File: config.mk
export PLATFORM = asap7
export DESIGN_NAME = multicycle_control
export DESIGN_NICKNAME = d
export VERILOG_FILES = /design/src/rtl/mctrl_pkg.sv /design/src/rtl/mctrl_alu_decode.sv /design/src/rtl/multicycle_control.sv
export SDC_FILE = /design/constraint.sdc
export NUM_CORES = 1
export LEC_CHECK = 0
export ABC_AREA = 0
export BUFFER_PORTS_ARGS = -buffer_cell BUFx2_ASAP7_75t_R
export CORE_MARGIN = 1
export CORE_UTILIZATION = 40
export CORNER = BC
export DETAILED_ROUTE_END_ITERATION = 6
export HOLD_SLACK_MARGIN = 2.0
export PLACE_DENSITY = 0.72
export SLEW_MARGIN = 40
export SYNTH_ARGS = -nofsm -noshare
export SYNTH_HDL_FRONTEND = slang
export SYNTH_SLANG_ARGS = --single-unit
File: constraint.sdc
# times in ps, capacitances in fF
create_clock -name clk -period 310 [get_ports clk]
set_input_delay 46.5 -clock clk [delete_from_list [all_inputs] [get_ports clk]]
set_output_delay 46.5 -clock clk [all_outputs]
set_load 1 [all_outputs]
File: src/rtl/mctrl_pkg.sv
// Shared types and encodings for the multi-cycle RV32I control unit:
// FSM state enum, opcode constants, ALU operation codes and trap causes.
package mctrl_pkg;

  typedef enum logic [3:0] {
    S_IDLE,
    S_FETCH,
    S_DECODE,
    S_EXEC,
    S_ADDR,
    S_MEM,
    S_WB,
    S_BRANCH,
    S_TRAP
  } state_t;

  typedef enum logic [1:0] {
    CAUSE_NONE    = 2'd0,
    CAUSE_ILLEGAL = 2'd1,
    CAUSE_IMEM_TO = 2'd2,
    CAUSE_DMEM_TO = 2'd3
  } cause_t;

  localparam logic [6:0] OP_R   = 7'b0110011;
  localparam logic [6:0] OP_I   = 7'b0010011;
  localparam logic [6:0] OP_LW  = 7'b0000011;
  localparam logic [6:0] OP_SW  = 7'b0100011;
  localparam logic [6:0] OP_BEQ = 7'b1100011;

  localparam logic [3:0] ALU_AND = 4'b0000;
  localparam logic [3:0] ALU_OR  = 4'b0001;
  localparam logic [3:0] ALU_ADD = 4'b0010;
  localparam logic [3:0] ALU_XOR = 4'b0011;
  localparam logic [3:0] ALU_SUB = 4'b0110;
  localparam logic [3:0] ALU_SLT = 4'b0111;

endpackage

File: src/rtl/mctrl_alu_decode.sv
// Combinational ALU-operation decode. Produces alu_cc for the EXEC, ADDR
// and BRANCH states and flags instructions the core cannot execute while
// the FSM sits in DECODE.
module mctrl_alu_decode
  import mctrl_pkg::*;
(
  input  state_t     state,
  input  logic [6:0] opcode,
  input  logic [2:0] funct3,
  input  logic [6:0] funct7,
  output logic [3:0] alu_cc,
  output logic       illegal
);

  logic [3:0] funct_cc;
  logic       funct_ok;

  // Map funct3/funct7 of an R/I instruction to an ALU operation.
  always_comb begin
    // NOTE: every variable gets a default before the case so no path leaves it unassigned (no latch).
    funct_cc = ALU_ADD;
    funct_ok = 1'b1;
    case (funct3)
      3'b000:  funct_cc = (opcode == OP_R && funct7[5]) ? ALU_SUB : ALU_ADD;
      3'b111:  funct_cc = ALU_AND;
      3'b110:  funct_cc = ALU_OR;
      3'b100:  funct_cc = ALU_XOR;
      3'b010:  funct_cc = ALU_SLT;
      default: funct_ok = 1'b0;
    endcase
    // R-type only knows funct7 = 0, plus 0100000 for SUB; I-type funct7 is immediate.
    if (opcode == OP_R &&
        !(funct7 == 7'b0000000 || (funct7 == 7'b0100000 && funct3 == 3'b000)))
      funct_ok = 1'b0;
  end

  // Select the ALU operation per state and raise illegal for unknown encodings.
  always_comb begin
    alu_cc  = ALU_AND;
    illegal = 1'b0;
    case (state)
      S_DECODE: begin
        case (opcode)
          OP_R, OP_I:            illegal = !funct_ok;
          OP_LW, OP_SW, OP_BEQ:  illegal = 1'b0;
          default:               illegal = 1'b1;
        endcase
      end
      S_EXEC:   alu_cc = funct_cc;
      S_ADDR:   alu_cc = ALU_ADD;
      S_BRANCH: alu_cc = ALU_SUB;
      default:  alu_cc = ALU_AND;
    endcase
  end

endmodule

File: src/rtl/multicycle_control.sv
// Multi-cycle control FSM for the RV32I core. Sequences FETCH/DECODE/EXEC/
// ADDR/MEM/WB/BRANCH over a shared datapath, handshakes with instruction and
// data memory, times out stalled requests and latches a sticky trap.
// Optional performance counters are built when MCTRL_PERF_EN is defined;
// otherwise cycle_cnt and instret_cnt are tied to zero.
module multicycle_control #(
  parameter int TIMEOUT  = 16,
  parameter int CNT_W    = 32,
  parameter int ALU_CC_W = 4
) (
  input  logic                clk,
  input  logic                reset,
  input  logic [6:0]          opcode,
  input  logic [2:0]          funct3,
  input  logic [6:0]          funct7,
  input  logic                zero,
  output logic                imem_req,
  input  logic                imem_ack,
  output logic                dmem_req,
  input  logic                dmem_ack,
  output logic                ir_write,
  output logic                pc_write,
  output logic                pc_src,
  output logic                alu_src,
  output logic [ALU_CC_W-1:0] alu_cc,
  output logic                mem_read,
  output logic                mem_write,
  output logic                mem2reg,
  output logic                reg_write,
  output logic                trap,
  output logic [1:0]          trap_cause,
  output logic [CNT_W-1:0]    cycle_cnt,
  output logic [CNT_W-1:0]    instret_cnt
);

  import mctrl_pkg::*;

  localparam int WAIT_W = $clog2(TIMEOUT);

  state_t             state, state_next;
  cause_t             cause_q, trap_code;
  logic [WAIT_W-1:0]  wait_cnt;
  logic [3:0]         alu_cc_dec;
  logic               illegal;
  logic               wait_hit;
  logic               is_lw, is_sw;

  assign is_lw    = (opcode == OP_LW);
  assign is_sw    = (opcode == OP_SW);
  assign wait_hit = (wait_cnt == WAIT_W'(TIMEOUT - 1));

  mctrl_alu_decode u_alu_decode (
    .state   (state),
    .opcode  (opcode),
    .funct3  (funct3),
    .funct7  (funct7),
    .alu_cc  (alu_cc_dec),
    .illegal (illegal)
  );

  assign alu_cc     = ALU_CC_W'(alu_cc_dec);
  assign trap_cause = cause_q;

  // State register; an asserted reset aborts any operation back to IDLE.
  always_ff @(posedge clk or negedge reset) begin
    // NOTE: state registers use non-blocking assignments so every flop samples pre-edge values.
    if (!reset) state <= S_IDLE;
    else        state <= state_next;
  end

  // Next-state and Moore control outputs; only ir_write/pc_write in FETCH follow imem_ack.
  always_comb begin
    state_next = state;
    trap_code  = CAUSE_NONE;
    imem_req   = 1'b0;
    dmem_req   = 1'b0;
    ir_write   = 1'b0;
    pc_write   = 1'b0;
    pc_src     = 1'b0;
    alu_src    = 1'b0;
    mem_read   = 1'b0;
    mem_write  = 1'b0;
    mem2reg    = 1'b0;
    reg_write  = 1'b0;
    trap       = 1'b0;
    case (state)
      S_IDLE: state_next = S_FETCH;
      S_FETCH: begin
        imem_req = 1'b1;
        if (imem_ack) begin
          ir_write   = 1'b1;
          pc_write   = 1'b1;
          state_next = S_DECODE;
        end else if (wait_hit) begin
          state_next = S_TRAP;
          trap_code  = CAUSE_IMEM_TO;
        end
      end
      S_DECODE: begin
        if (illegal) begin
          state_next = S_TRAP;
          trap_code  = CAUSE_ILLEGAL;
        end else begin
          case (opcode)
            OP_R, OP_I:   state_next = S_EXEC;
            OP_LW, OP_SW: state_next = S_ADDR;
            OP_BEQ:       state_next = S_BRANCH;
            default: begin
              state_next = S_TRAP;
              trap_code  = CAUSE_ILLEGAL;
            end
          endcase
        end
      end
      S_EXEC: begin
        alu_src    = (opcode == OP_I);
        state_next = S_WB;
      end
      S_ADDR: begin
        alu_src    = 1'b1;
        state_next = S_MEM;
      end
      S_MEM: begin
        dmem_req  = 1'b1;
        mem_read  = is_lw;
        mem_write = is_sw;
        if (dmem_ack) begin
          state_next = is_lw ? S_WB : S_FETCH;
        end else if (wait_hit) begin
          state_next = S_TRAP;
          trap_code  = CAUSE_DMEM_TO;
        end
      end
      S_WB: begin
        reg_write  = 1'b1;
        mem2reg    = is_lw;
        state_next = S_FETCH;
      end
      S_BRANCH: begin
        pc_write   = zero;
        pc_src     = zero;
        state_next = S_FETCH;
      end
      S_TRAP:  trap = 1'b1;
      default: state_next = S_IDLE;
    endcase
  end

  // Request wait counter: restarts on every state entry, counts stalled request cycles.
  always_ff @(posedge clk or negedge reset) begin
    if (!reset)                    wait_cnt <= '0;
    else if (state_next != state)  wait_cnt <= '0;
    else if (imem_req || dmem_req) wait_cnt <= wait_cnt + 1'b1;
  end

  // Trap cause is captured once on TRAP entry and held until reset.
  always_ff @(posedge clk or negedge reset) begin
    if (!reset)                                       cause_q <= CAUSE_NONE;
    else if (state != S_TRAP && state_next == S_TRAP) cause_q <= trap_code;
  end

`ifdef MCTRL_PERF_EN
  logic retire;

  assign retire = (state == S_WB) || (state == S_BRANCH) ||
                  (state == S_MEM && dmem_ack && is_sw);

  // Performance counters; both freeze once trapped and wrap naturally.
  always_ff @(posedge clk or negedge reset) begin
    if (!reset) begin
      cycle_cnt   <= '0;
      instret_cnt <= '0;
    end else begin
      if (state != S_IDLE && state != S_TRAP) cycle_cnt <= cycle_cnt + 1'b1;
      if (retire)                             instret_cnt <= instret_cnt + 1'b1;
    end
  end
`else
  assign cycle_cnt   = '0;
  assign instret_cnt = '0;
`endif

endmodule

File: asap7_excerpts/config.mk
# Excerpt of asap7/config.mk
# The design's config.mk overrides what is set with ?=.
export DONT_USE_CELLS          = *x1p*_ASAP7* *xp*_ASAP7*
export DONT_USE_CELLS          += SDF* ICG*
export MIN_ROUTING_LAYER       ?= M2
export MIN_CLK_ROUTING_LAYER   ?= M4
export MAX_ROUTING_LAYER       ?= M7
File: asap7_excerpts/tech.lef
# Excerpt of asap7/lef/asap7_tech_1x_201209.lef
LAYER M2
  TYPE ROUTING ;
  DIRECTION HORIZONTAL ;
  WIDTH 0.018 ;
  PITCH 0.045 0.036 ;
END M2
LAYER M3
  TYPE ROUTING ;
  DIRECTION VERTICAL ;
  PITCH 0.036 ;
  WIDTH 0.018 ;
END M3
LAYER M4
  TYPE ROUTING ;
  DIRECTION HORIZONTAL ;
  PITCH 0.048 ;
  WIDTH 0.024 ;
END M4
LAYER M5
  TYPE ROUTING ;
  DIRECTION VERTICAL ;
  PITCH 0.048 ;
  WIDTH 0.024 ;
END M5
LAYER M6
  TYPE ROUTING ;
  DIRECTION HORIZONTAL ;
  PITCH 0.064 ;
  WIDTH 0.032 ;
END M6
LAYER M7
  TYPE ROUTING ;
  DIRECTION VERTICAL ;
  PITCH 0.064 ;
  WIDTH 0.032 ;
  TYPE ROUTING ;
  DIRECTION VERTICAL ;
END M7
# Excerpt of asap7/lef/asap7sc7p5t_28_R_1x_220121a.lef
SITE asap7sc7p5t
  CLASS CORE ;
  SIZE 0.054 BY 0.270 ;
END asap7sc7p5t
File: asap7_excerpts/setRC.tcl
# Excerpt of asap7/setRC.tcl
# Resistance in kohm and capacitance in fF, per um of wire. Final timing uses extracted values instead.
set_layer_rc -layer M2 -resistance 4.62311E-02 -capacitance 1.84542E-01
set_layer_rc -layer M3 -resistance 3.63251E-02 -capacitance 1.53955E-01
set_layer_rc -layer M4 -resistance 2.03083E-02 -capacitance 1.89434E-01
set_layer_rc -layer M5 -resistance 1.93005E-02 -capacitance 1.71593E-01
set_layer_rc -layer M6 -resistance 1.18619E-02 -capacitance 1.76146E-01
set_layer_rc -layer M7 -resistance 1.25311E-02 -capacitance 1.47030E-01
set_wire_rc -signal -resistance 3.23151E-02 -capacitance 1.73323E-01
set_wire_rc -clock -resistance 5.13971E-02 -capacitance 1.44549E-01
File: asap7_excerpts/cells.lib
/* Parts of the Liberty data used for synthesis and timing (excerpt, values as in the source).
   Cells: for some kinds of gate, the type with the most total area after synthesis of the first
   run. It also covers part of the worst setup path after synthesis of the first run. Some of that
   path's arcs have their delay table, with only the index points near the path's slews and loads.
   The other tables are samples, cut to their first index points. Units and nominal conditions, the
   same in each file, are given once. Other cells, attributes and tables are omitted. */
/* asap7/lib/NLDM/asap7sc7p5t_AO_RVT_FF_nldm_211120.lib.gz */
library (asap7sc7p5t_AO_RVT_FF_nldm_211120) {
  delay_model : table_lookup;
  capacitive_load_unit (1,ff);
  leakage_power_unit : "1pW";
  time_unit : "1ps";
  voltage_unit : "1V";
  input_threshold_pct_fall : 50;
  input_threshold_pct_rise : 50;
  nom_temperature : 0;
  nom_voltage : 0.77;
  output_threshold_pct_fall : 50;
  output_threshold_pct_rise : 50;
  slew_lower_threshold_pct_fall : 10;
  slew_lower_threshold_pct_rise : 10;
  slew_upper_threshold_pct_fall : 90;
  slew_upper_threshold_pct_rise : 90;
  operating_conditions (PVT_0P77V_0C) {
    process : 1;
    temperature : 0;
    voltage : 0.77;
  }
  cell (AO21x1_ASAP7_75t_R) {
    area : 0.08748;
    leakage_power () {
      value : 82.0151;
    }
    pin (Y) {
      direction : output;
      function : "(A1 * A2) + (B)";
      max_capacitance : 46.08;
    }
    pin (A1) {
      direction : input;
      capacitance : 0.620008;
      rise_capacitance : 0.620008;
      fall_capacitance : 0.611597;
    }
    pin (A2) {
      direction : input;
      capacitance : 0.634173;
      rise_capacitance : 0.634173;
      fall_capacitance : 0.634001;
    }
    pin (B) {
      direction : input;
      capacitance : 0.634463;
      rise_capacitance : 0.626818;
      fall_capacitance : 0.634463;
    }
  }
}
/* asap7/lib/NLDM/asap7sc7p5t_INVBUF_RVT_FF_nldm_220122.lib.gz */
library (asap7sc7p5t_INVBUF_RVT_FF_nldm_211120) {
  lu_table_template (delay_template_7x7_x1) {
    variable_1 : input_net_transition;
    variable_2 : total_output_net_capacitance;
  }
  power_lut_template (power_template_7x7_x1) {
    variable_1 : input_transition_time;
    variable_2 : total_output_net_capacitance;
  }
  cell (BUFx2_ASAP7_75t_R) {
    area : 0.0729;
    leakage_power () {
      value : 86.9786;
    }
    pin (Y) {
      direction : output;
      function : "A";
      max_capacitance : 92.16;
      internal_power () {
        related_pin : "A";
        rise_power (power_template_7x7_x1) {
          index_1 ("5, 10");
          index_2 ("1.44, 2.88, 5.76");
          values ( \
            "0.225307, 0.235589, 0.246502", \
            "0.218563, 0.227516, 0.237905" \
          );
        }
      }
    }
    pin (A) {
      direction : input;
      capacitance : 0.577042;
      rise_capacitance : 0.577042;
      fall_capacitance : 0.576706;
    }
  }
  cell (BUFx6f_ASAP7_75t_R) {
    area : 0.1458;
    pin (Y) {
      direction : output;
      function : "A";
      max_capacitance : 184.32;
      timing () {
        related_pin : "A";
        timing_sense : positive_unate;
        timing_type : combinational;
        cell_fall (delay_template_7x7_x1) {
          index_1 ("5, 10, 20");
          index_2 ("2.88, 5.76, 11.52, 23.04");
          values ( \
            "11.6621, 13.293, 16.0337, 20.8956", \
            "13.3651, 14.9841, 17.745, 22.5971", \
            "16.4406, 18.0847, 20.795, 25.6444" \
          );
        }
      }
    }
    pin (A) {
      direction : input;
      capacitance : 1.33316;
      rise_capacitance : 1.33316;
      fall_capacitance : 1.32962;
    }
  }
}
/* asap7/lib/NLDM/asap7sc7p5t_SIMPLE_RVT_FF_nldm_211120.lib.gz */
library (asap7sc7p5t_SIMPLE_RVT_FF_nldm_250407) {
  lu_table_template (delay_template_7x7) {
    variable_1 : input_net_transition;
    variable_2 : total_output_net_capacitance;
  }
  cell (AND2x4_ASAP7_75t_R) {
    area : 0.1458;
    pin (Y) {
      direction : output;
      function : "(A * B)";
      max_capacitance : 184.32;
      timing () {
        related_pin : "A";
        timing_sense : positive_unate;
        timing_type : combinational;
        cell_fall (delay_template_7x7) {
          index_1 ("5, 10");
          index_2 ("2.88, 5.76");
          values ( \
            "14.2719, 16.503", \
            "15.9704, 18.202" \
          );
        }
      }
    }
    pin (A) {
      direction : input;
      capacitance : 1.12829;
      rise_capacitance : 1.12829;
      fall_capacitance : 1.10568;
    }
    pin (B) {
      direction : input;
      capacitance : 1.0873;
      rise_capacitance : 1.08537;
      fall_capacitance : 1.0873;
    }
  }
  cell (AND3x1_ASAP7_75t_R) {
    area : 0.08748;
    cell_leakage_power : 64.4823;
    leakage_power () {
      value : 64.4823;
    }
    pin (Y) {
      direction : output;
      function : "(A * B * C)";
      max_capacitance : 46.08;
      timing () {
        related_pin : "C";
        timing_sense : positive_unate;
        timing_type : combinational;
        cell_fall (delay_template_7x7) {
          index_1 ("5, 10");
          index_2 ("0.72, 1.44");
          values ( \
            "11.4215, 13.3751", \
            "13.1027, 15.0537" \
          );
        }
      }
    }
    pin (A) {
      direction : input;
      capacitance : 0.653322;
      rise_capacitance : 0.652422;
      fall_capacitance : 0.653322;
    }
    pin (B) {
      direction : input;
      capacitance : 0.612447;
      rise_capacitance : 0.612447;
      fall_capacitance : 0.601276;
    }
    pin (C) {
      direction : input;
      capacitance : 0.645417;
      rise_capacitance : 0.645417;
      fall_capacitance : 0.633478;
    }
  }
  cell (OR3x2_ASAP7_75t_R) {
    area : 0.10206;
    pin (Y) {
      direction : output;
      function : "(A) + (B) + (C)";
      max_capacitance : 92.16;
      timing () {
        related_pin : "C";
        timing_sense : positive_unate;
        timing_type : combinational;
        cell_fall (delay_template_7x7) {
          index_1 ("5, 10");
          index_2 ("1.44, 2.88, 5.76");
          values ( \
            "24.4282, 27.352, 32.0677", \
            "25.3237, 28.2422, 32.9567" \
          );
        }
      }
    }
    pin (A) {
      direction : input;
      capacitance : 0.654571;
      rise_capacitance : 0.654571;
      fall_capacitance : 0.653536;
    }
    pin (B) {
      direction : input;
      capacitance : 0.613134;
      rise_capacitance : 0.601292;
      fall_capacitance : 0.613134;
    }
    pin (C) {
      direction : input;
      capacitance : 0.643408;
      rise_capacitance : 0.630368;
      fall_capacitance : 0.643408;
    }
  }
  cell (XOR2x2_ASAP7_75t_R) {
    area : 0.16038;
    pin (Y) {
      direction : output;
      function : "(A * !B) + (!A * B)";
      max_capacitance : 92.16;
      timing () {
        related_pin : "B";
        timing_sense : non_unate;
        timing_type : combinational;
        cell_rise (delay_template_7x7) {
          index_1 ("5, 10");
          index_2 ("1.44, 2.88");
          values ( \
            "23.7563, 26.3745", \
            "25.3921, 28.0178" \
          );
        }
      }
    }
    pin (A) {
      direction : input;
      capacitance : 0.995826;
      rise_capacitance : 0.918719;
      fall_capacitance : 0.995826;
    }
    pin (B) {
      direction : input;
      capacitance : 1.08174;
      rise_capacitance : 1.08174;
      fall_capacitance : 1.0752;
    }
  }
}
/* asap7/lib/NLDM/asap7sc7p5t_SEQ_RVT_FF_nldm_220123.lib */
library (asap7sc7p5t_SEQ_RVT_FF_nldm_220123) {
  lu_table_template (delay_template_7x7) {
    variable_1 : input_net_transition;
    variable_2 : total_output_net_capacitance;
  }
  power_lut_template (passive_power_template_7x1) {
    variable_1 : input_transition_time;
  }
  cell (DFFASRHQNx1_ASAP7_75t_R) {
    area : 0.37908;
    leakage_power () {
      value : 190.671;
    }
    pin (QN) {
      direction : output;
      function : "IQN";
      max_capacitance : 46.08;
      timing () {
        related_pin : "CLK";
        timing_sense : non_unate;
        timing_type : rising_edge;
        cell_fall (delay_template_7x7) {
          index_1 ("5, 10");
          index_2 ("0.72, 1.44");
          values ( \
            "36.5224, 40.4407", \
            "38.0546, 41.9779" \
          );
        }
      }
    }
    pin (CLK) {
      direction : input;
      capacitance : 0.503152;
      rise_capacitance : 0.503152;
      fall_capacitance : 0.502958;
      internal_power () {
        when : "(!D * !RESETN * !SETN * !QN)";
        rise_power (passive_power_template_7x1) {
          index_1 ("5, 10, 20");
          values ( \
            "0.3345, 0.32966, 0.324972" \
          );
        }
      }
    }
    pin (D) {
      direction : input;
      capacitance : 0.623429;
      rise_capacitance : 0.623429;
      fall_capacitance : 0.620511;
    }
    pin (RESETN) {
      direction : input;
      capacitance : 0.802909;
      rise_capacitance : 0.802909;
      fall_capacitance : 0.800303;
    }
    pin (SETN) {
      direction : input;
      capacitance : 1.16446;
      rise_capacitance : 1.16211;
      fall_capacitance : 1.16446;
    }
    ff (IQN,IQNN) {
      clear : "!SETN";
      clocked_on : "CLK";
      next_state : "!D";
      preset : "!RESETN";
    }
  }
}
-- Cells and area after synthesis of the first run, for the excerpt's cell types
- cells by type (library cell ; number ; area (um^2)):
    BUFx2 ; 67 ; 4.884
    DFFASRHQNx1 ; 10 ; 3.791
    AND3x1 ; 11 ; 0.962
    AO21x1 ; 11 ; 0.962
    BUFx6f ; 4 ; 0.583
    XOR2x2 ; 3 ; 0.481
    AND2x4 ; 1 ; 0.146
    OR3x2 ; 1 ; 0.102
    types not in the excerpt (29) ; 88 ; 8.281
    all cells ; 196 ; 20.193

-- Worst setup path after synthesis of the first run, arc by arc
No wires, ideal clock.
- kind: flip-flop to flip-flop
- launch clock arrival: 0.0 ps
- arcs (library cell ; pins ; edge in and out ; input transition (ps) ; output load (fF) ; arc delay (ps) ; arrival at the output (ps)):
    DFFASRHQNx1 ; CLK to QN ; rise to fall ; 0.0 ; 1.33 ; 38.3 ; 38.3
    BUFx6f ; A to Y ; fall to fall ; 18.3 ; 6.65 ; 18.0 ; 56.3
    AND2x4 ; A to Y ; fall to fall ; 9.3 ; 1.84 ; 14.9 ; 71.2
    AND3x1 ; C to Y ; fall to fall ; 6.3 ; 1.33 ; 13.5 ; 84.7
    BUFx6f ; A to Y ; fall to fall ; 9.0 ; 4.98 ; 14.2 ; 98.9
    OR3x2 ; C to Y ; fall to fall ; 7.6 ; 2.20 ; 26.4 ; 125.4
    OR2x2 ; B to Y ; fall to fall ; 12.4 ; 1.08 ; 17.8 ; 143.2
    XOR2x2 ; B to Y ; fall to rise ; 7.4 ; 0.56 ; 22.9 ; 166.2
    AND5x1 ; E to Y ; rise to rise ; 6.5 ; 0.62 ; 29.3 ; 195.4
- arrival time: 195.4 ps
- data required time: 294.9 ps
- slack: 99.5 ps

==> impl_metrics.json, run 1 <==
{
  "status": "finished, final reports clean",
  "worstPathMaxFanout": 11,
  "setup_viol": 0,
  "rsz0062_at_grt": "no",
  "cp-end-kind": "primary output",
  "synth_flop_cell": "DFFASRHQNx1",
  "synth-xor-area-share_pct": 2.383,
  "core_area_sq_um": 49.66,
  "drt-total-wl_um": 416,
  "drive_gt1_share_pct": 32.91,
  "syn_inst": 196,
  "wl_per_cell_um": 1.439,
  "synth_comb_area_leader": "buffers and inverters",
  "yosysTopAreaCell": "BUFx2",
  "relSlewSlack_pct": 75.75,
  "drv_slew": 0,
  "hold_class": "in -> async",
  "via_per_inst": 5.426,
  "path_class": "reg -> out",
  "hpwl_um": 370.5,
  "worstSkewPairLatency_ps": 28,
  "synth_cell_types": 37,
  "fin_nets": 261,
  "num_io_pins": 103,
  "syn_area_sq_um": 20.19,
  "insertedDiodeCount": 0,
  "ys_ff_latch": 10,
  "finClkSkew_ps": 1.550,
  "async_reset_ff_share_pct": 100.0,
  "syn2layout_area_growth_pct": 10.11,
  "gp_congestion": 0.5154,
  "numCtsBuffers": 3,
  "grt_pass1_vias": 1591,
  "postCtsHoldBufs": 0,
  "crit_buf_inv": 2,
  "cp.depth": 5,
  "nFillCells": 299,
  "grtUsageTotal_pct": 6.168,
  "period_share_pct": 83.74,
  "fin_total_pwr_uw": 298.8,
  "clk_path_buf_depth": 2,
  "grt_max_degree": 12,
  "max_stage_delay_ps": 72,
  "crit_chain": "INVx1 > AND2x2 > AND3x1 > OR2x2 > BUFx2",
  "ctsResizeCount": 0,
  "port_buffers": 37,
  "synth_top_area_share_pct": 24.19,
  "fin_crit_ps": 259.6,
  "crit_family": "flip-flops",
  "cts_root_buffer": "BUFx2",
  "synth_compound_area_share_pct": 17.98,
  "cts.clk_slew.worst_paths_ps": 13,
  "yosys_warnings": 1,
  "drt_iter0_drc": 43,
  "finalHoldViolCount": 0,
  "p_per_area_nw_per_um2": 13440,
  "layout_common_cells": "TIELOx1 (65), BUFx2 (40), INVx1 (16), AND3x1 (11), AO21x1 (11)",
  "leakagePower_nw": 10.95,
  "syn_area_per_cell_sq_um": 0.1030,
  "cp_data_arrival_time_ps": 213,
  "required_ps": 264,
  "tightest_slew_ps": 77.59,
  "start_util_pct": 40.66,
  "max_cap_violations": 0,
  "r2r_start": "state[0]",
  "r2r_cells": 6,
  "r2r_end": "wait_cnt[3]",
  "final_common_cell": "TIELOx1",
  "cts_setup_buffers": 0,
  "grt-ovfl-total": 0,
  "ff2ff_setup_slack_ps": 70,
  "vias": 1568,
  "synth_area_leaders": "BUFx2 (24%), DFFASRHQNx1 (19%), AND3x1 (4.8%)",
  "clkSinkCount": 10,
  "cts_tree": "built",
  "ys_seq_area_share_pct": 18.77,
  "die_h_um": 9.105,
  "grt_pass1_wl_um": 650,
  "first_pass_iters": 4,
  "antenna_left": 0,
  "synthSimpleGateAreaFrac_pct": 29.03,
  "die_w_um": 9.105,
  "route.detailed.drc": 0,
  "peakVddDrop_mv": 2.761,
  "synth_fa_ha_area_share_pct": 0,
  "die_area_sq_um": 82.90,
  "rows": 26,
  "startpoint_type": "flop",
  "crit_path_top_delay_cell": "DFFASRHQNx1",
  "fmax_mhz": 3852,
  "htreeDepth": 1,
  "tns_ps": 0
}
==> power by group <==
| group | leakage [nW] | switching (mW) | internal (mW) |
|---|---|---|---|
| clock network | 0.130 | 0.0147 | 0.0130 |
| logic | 9.74 | 0.0911 | 0.0999 |
| registers | 1.08 | 0.0285 | 0.0515 |
==> flip-flops by register name, summed over array words and instances (netlist names) <==
| signal | count |
|---|---|
| wait_cnt | 4 |
| state | 4 |
| trap_cause | 2 |
==> area by class of cell <==
type	count	area [sq um]	share of cell area, %
clock buffers	3	0.2187	0.9836
inverters	17	0.7582	3.410
multi-input cells	95	9.973	44.85
flip-flops and latches	10	3.791	17.05
well taps	52	1.516	6.820
tie cells	75	3.281	14.75
repair buffers	37	2.697	12.13
==> worst max-delay path by stage <==
stage,from,end,slack (ps)
after floorplan,state[1],wait_cnt[3],99
after global placement,state[0],wait_cnt[3],76
after detailed placement,state[0],wait_cnt[3],73
after CTS,state[0],pc_write,51
after global routing,state[0],pc_write,43
final,state[0],pc_write,50
==> synthesized netlist by cell type, drive strengths merged (4+ instances only) <==
| library cell | instances |
|---|---|
| BUF | 72 |
| OR3 | 5 |
| AND2 | 11 |
| AO21 | 12 |
| AND3 | 12 |
| NAND2 | 6 |
| OA21 | 6 |
| OR2 | 7 |
| INV | 17 |
| OR4 | 5 |
| DFFASRHQN | 10 |
| AND5 | 4 |
==> stage by stage <==
step                area, sq um  hold WS, ps  utilization [%]  setup slack, ps  cells
finish                    22.23        16.67            44.77            50.40    289
global route              22.23        17.67            44.77            43.45    289
CTS                       22.23        16.93            44.77            50.71    289
detailed placement        22.02        48.48            44.33            73.41    286
global placement          22.02        47.91            44.33            75.68    286
floorplan                 23.39        29.60                -            99.48    269
==> layer usage <==
| metal | routed length (um) | global-route usage [%] | share of wire, % | up-vias |
|---|---|---|---|---|
| M1 | - | - | - | 602 |
| M2 | 127 | 11.87 | 31 | 750 |
| M3 | 175 | 10.40 | 42 | 149 |
| M4 | 55 | 3.289 | 13 | 67 |
| M5 | 57 | 5.263 | 14 | 0 |
| M6 | 0 | 0 | 0 | 0 |
| M7 | 0 | 0 | 0 | - |
==> worst reg2reg max path, stage delays in order, from the launching register on <==
cell	delay, ps
DFFASRHQNx1	72
AND2x4	29
AND3x1	23
OR3x2	31
OR2x2	18
XOR2x2	23
AND5x1	30
==> cell families after synthesis <==
logic type             count (synthesis)
buffers and inverters                 89
flip-flops                            10
AO/OA/AOI/OAI                         32
other                                  2
XOR/XNOR                               3
AND/OR/NAND/NOR                       60
Power figures use the tool's default switching activity.
==> inputs of run 2 (changes only) <==
PLACE_DENSITY = 0.75   (was 0.72)
clock period = 230 ps   (was 310 ps; I/O delays follow)
==> impl_metrics.json, run 2 (synthesis gave the netlist of run 1 again) <==
{
  "status": "finished, final reports clean",
  "gp_congestion": 0.5034,
  "required_ps": 196,
  "grt_pass1_wl_um": 715,
  "peakVddDrop_mv": 3.825,
  "cts_tree": "built",
  "cts.clk_slew.worst_paths_ps": 14,
  "path_class": "reg -> out",
  "core_area_sq_um": 49.66,
  "fin_util_pct": 48.06,
  "grtUsageTotal_pct": 6.774,
  "clkSinkCount": 10,
  "numCtsBuffers": 3,
  "worstSkewPairLatency_ps": 29,
  "seqPwrFrac_pct": 17.1,
  "syn2layout_area_growth_pct": 18.20,
  "grt_max_degree": 11,
  "grt_pass1_vias": 1732,
  "leakagePower_nw": 12.73,
  "tightest_slew_ps": 32.64,
  "nFillCells": 308,
  "cts_setup_buffers": 6,
  "vias": 1688,
  "drt-total-wl_um": 443,
  "final_common_cell": "TIELOx1",
  "p_sw_uw": 196.4,
  "wl_per_cell_um": 1.448,
  "drt_iter0_drc": 85,
  "die_w_um": 9.105,
  "htreeDepth": 1,
  "fin_nets": 277,
  "fin_crit_ps": 221.6,
  "first_pass_iters": 2,
  "cts_root_buffer": "BUFx2",
  "max_cap_violations": 0,
  "die_h_um": 9.105,
  "port_buffers": 37,
  "drive_gt1_share_pct": 37.40,
  "cp_data_arrival_time_ps": 187,
  "rows": 26,
  "worstPathMaxFanout": 5,
  "num_io_pins": 103,
  "insertedDiodeCount": 0,
  "crit_path_start": "state[0]",
  "r2r_start": "state[0]",
  "start_util_pct": 40.66,
  "m3_length_um": 186,
  "relSlewSlack_pct": 89.80,
  "startpoint_type": "flop",
  "finalHoldViolCount": 0,
  "intPower_uw": 285.2,
  "swShare_pct": 40.78,
  "setup_viol": 0,
  "die_area_sq_um": 82.90,
  "clk_path_buf_depth": 2,
  "postCtsHoldBufs": 0,
  "hold_class": "in -> async",
  "finClkSkew_ps": 1.691,
  "hpwl_um": 386,
  "tns_ps": 0,
  "fmax_mhz": 4512,
  "period_share_pct": 96.36,
  "pwr-share-comb_pct": 70.7,
  "wl_m4_um": 70,
  "clkPwrFrac_pct": 12.2,
  "layout_common_cells": "TIELOx1 (65), BUFx2 (40), INVx1 (16), BUFx3 (15)",
  "drv_slew": 0,
  "grt-ovfl-total": 0,
  "wl_m2_um": 129,
  "ctsResizeCount": 0,
  "antenna_left": 0,
  "route.detailed.drc": 0,
  "p_per_area_nw_per_um2": 20180,
  "cp-end-kind": "primary output",
  "rsz0062_at_grt": "no",
  "via_per_inst": 5.516
}
-- run 2: cell types whose count changed in the layout (fill, tap and decap cells not counted) --
cell / delta
BUFx8: +1
BUFx6f: +1
BUFx3: +15
-- run 2: final timing paths --
kind                                 endpoint  slack, ps  cells past startpoint
min in group clk                     state[2]         37                      3
max in group asynchronous       trap_cause[0]        215                      1
worst max-delay path                mem_write          8                      6
worst max register to register    wait_cnt[3]         17                      7
worst min-delay path                 state[2]          4                      1
worst min register to register  trap_cause[1]         50                      2
-- run 2: layout make-up --
cell class | instances | area [sq um] | area share [%]
clock buffer | 4 | 0.3937 | 1.649
inverter | 17 | 0.7582 | 3.177
multi-input combinational | 95 | 9.973 | 41.78
sequential | 10 | 3.791 | 15.88
tap | 52 | 1.516 | 6.353
tie | 75 | 3.281 | 13.74
timing repair buffer | 53 | 4.155 | 17.41
-- run 2: worst max-delay path, stage by stage (launching register included) --
cell	delay, ps
DFFASRHQNx1	51
BUFx3	21
NOR2x2	9
AND3x2	22
BUFx3	16
AND4x1	23
BUFx2	15
-- run 2: power by group through the flow --
stage	clock network [mW]	logic [mW]	registers (mW)
CTS	0.0595	0.339	0.0821
floorplan	0	0.283	0.0809
detailed placement	0	0.301	0.0946
global placement	0	0.300	0.0944
global route	0.0628	0.355	0.0836
finish	0.0588	0.340	0.0825
-- run 2: routing by layer --
metal	part of all wire [%]	track usage, %
M2	29	12.22
M3	42	12.26
M4	16	4.265
M5	13	4.887
M6	0	0
M7	0	0
-- run 2: through the flow --
step / cell area, sq um / setup WS, ps / instances / power (mW) / hold WS [ps]
after floorplan: 23.39 / 19.48 / 269 / 0.3644 / 17.60
after global placement: 22.89 / 14.22 / 296 / 0.3939 / 39.32
after detailed placement: 22.89 / 14.16 / 296 / 0.3960 / 39.29
after CTS: 23.87 / 9.425 / 306 / 0.4805 / 3.397
after global routing: 23.87 / 1.629 / 306 / 0.5018 / 2.803
final: 23.87 / 8.373 / 306 / 0.4816 / 3.563
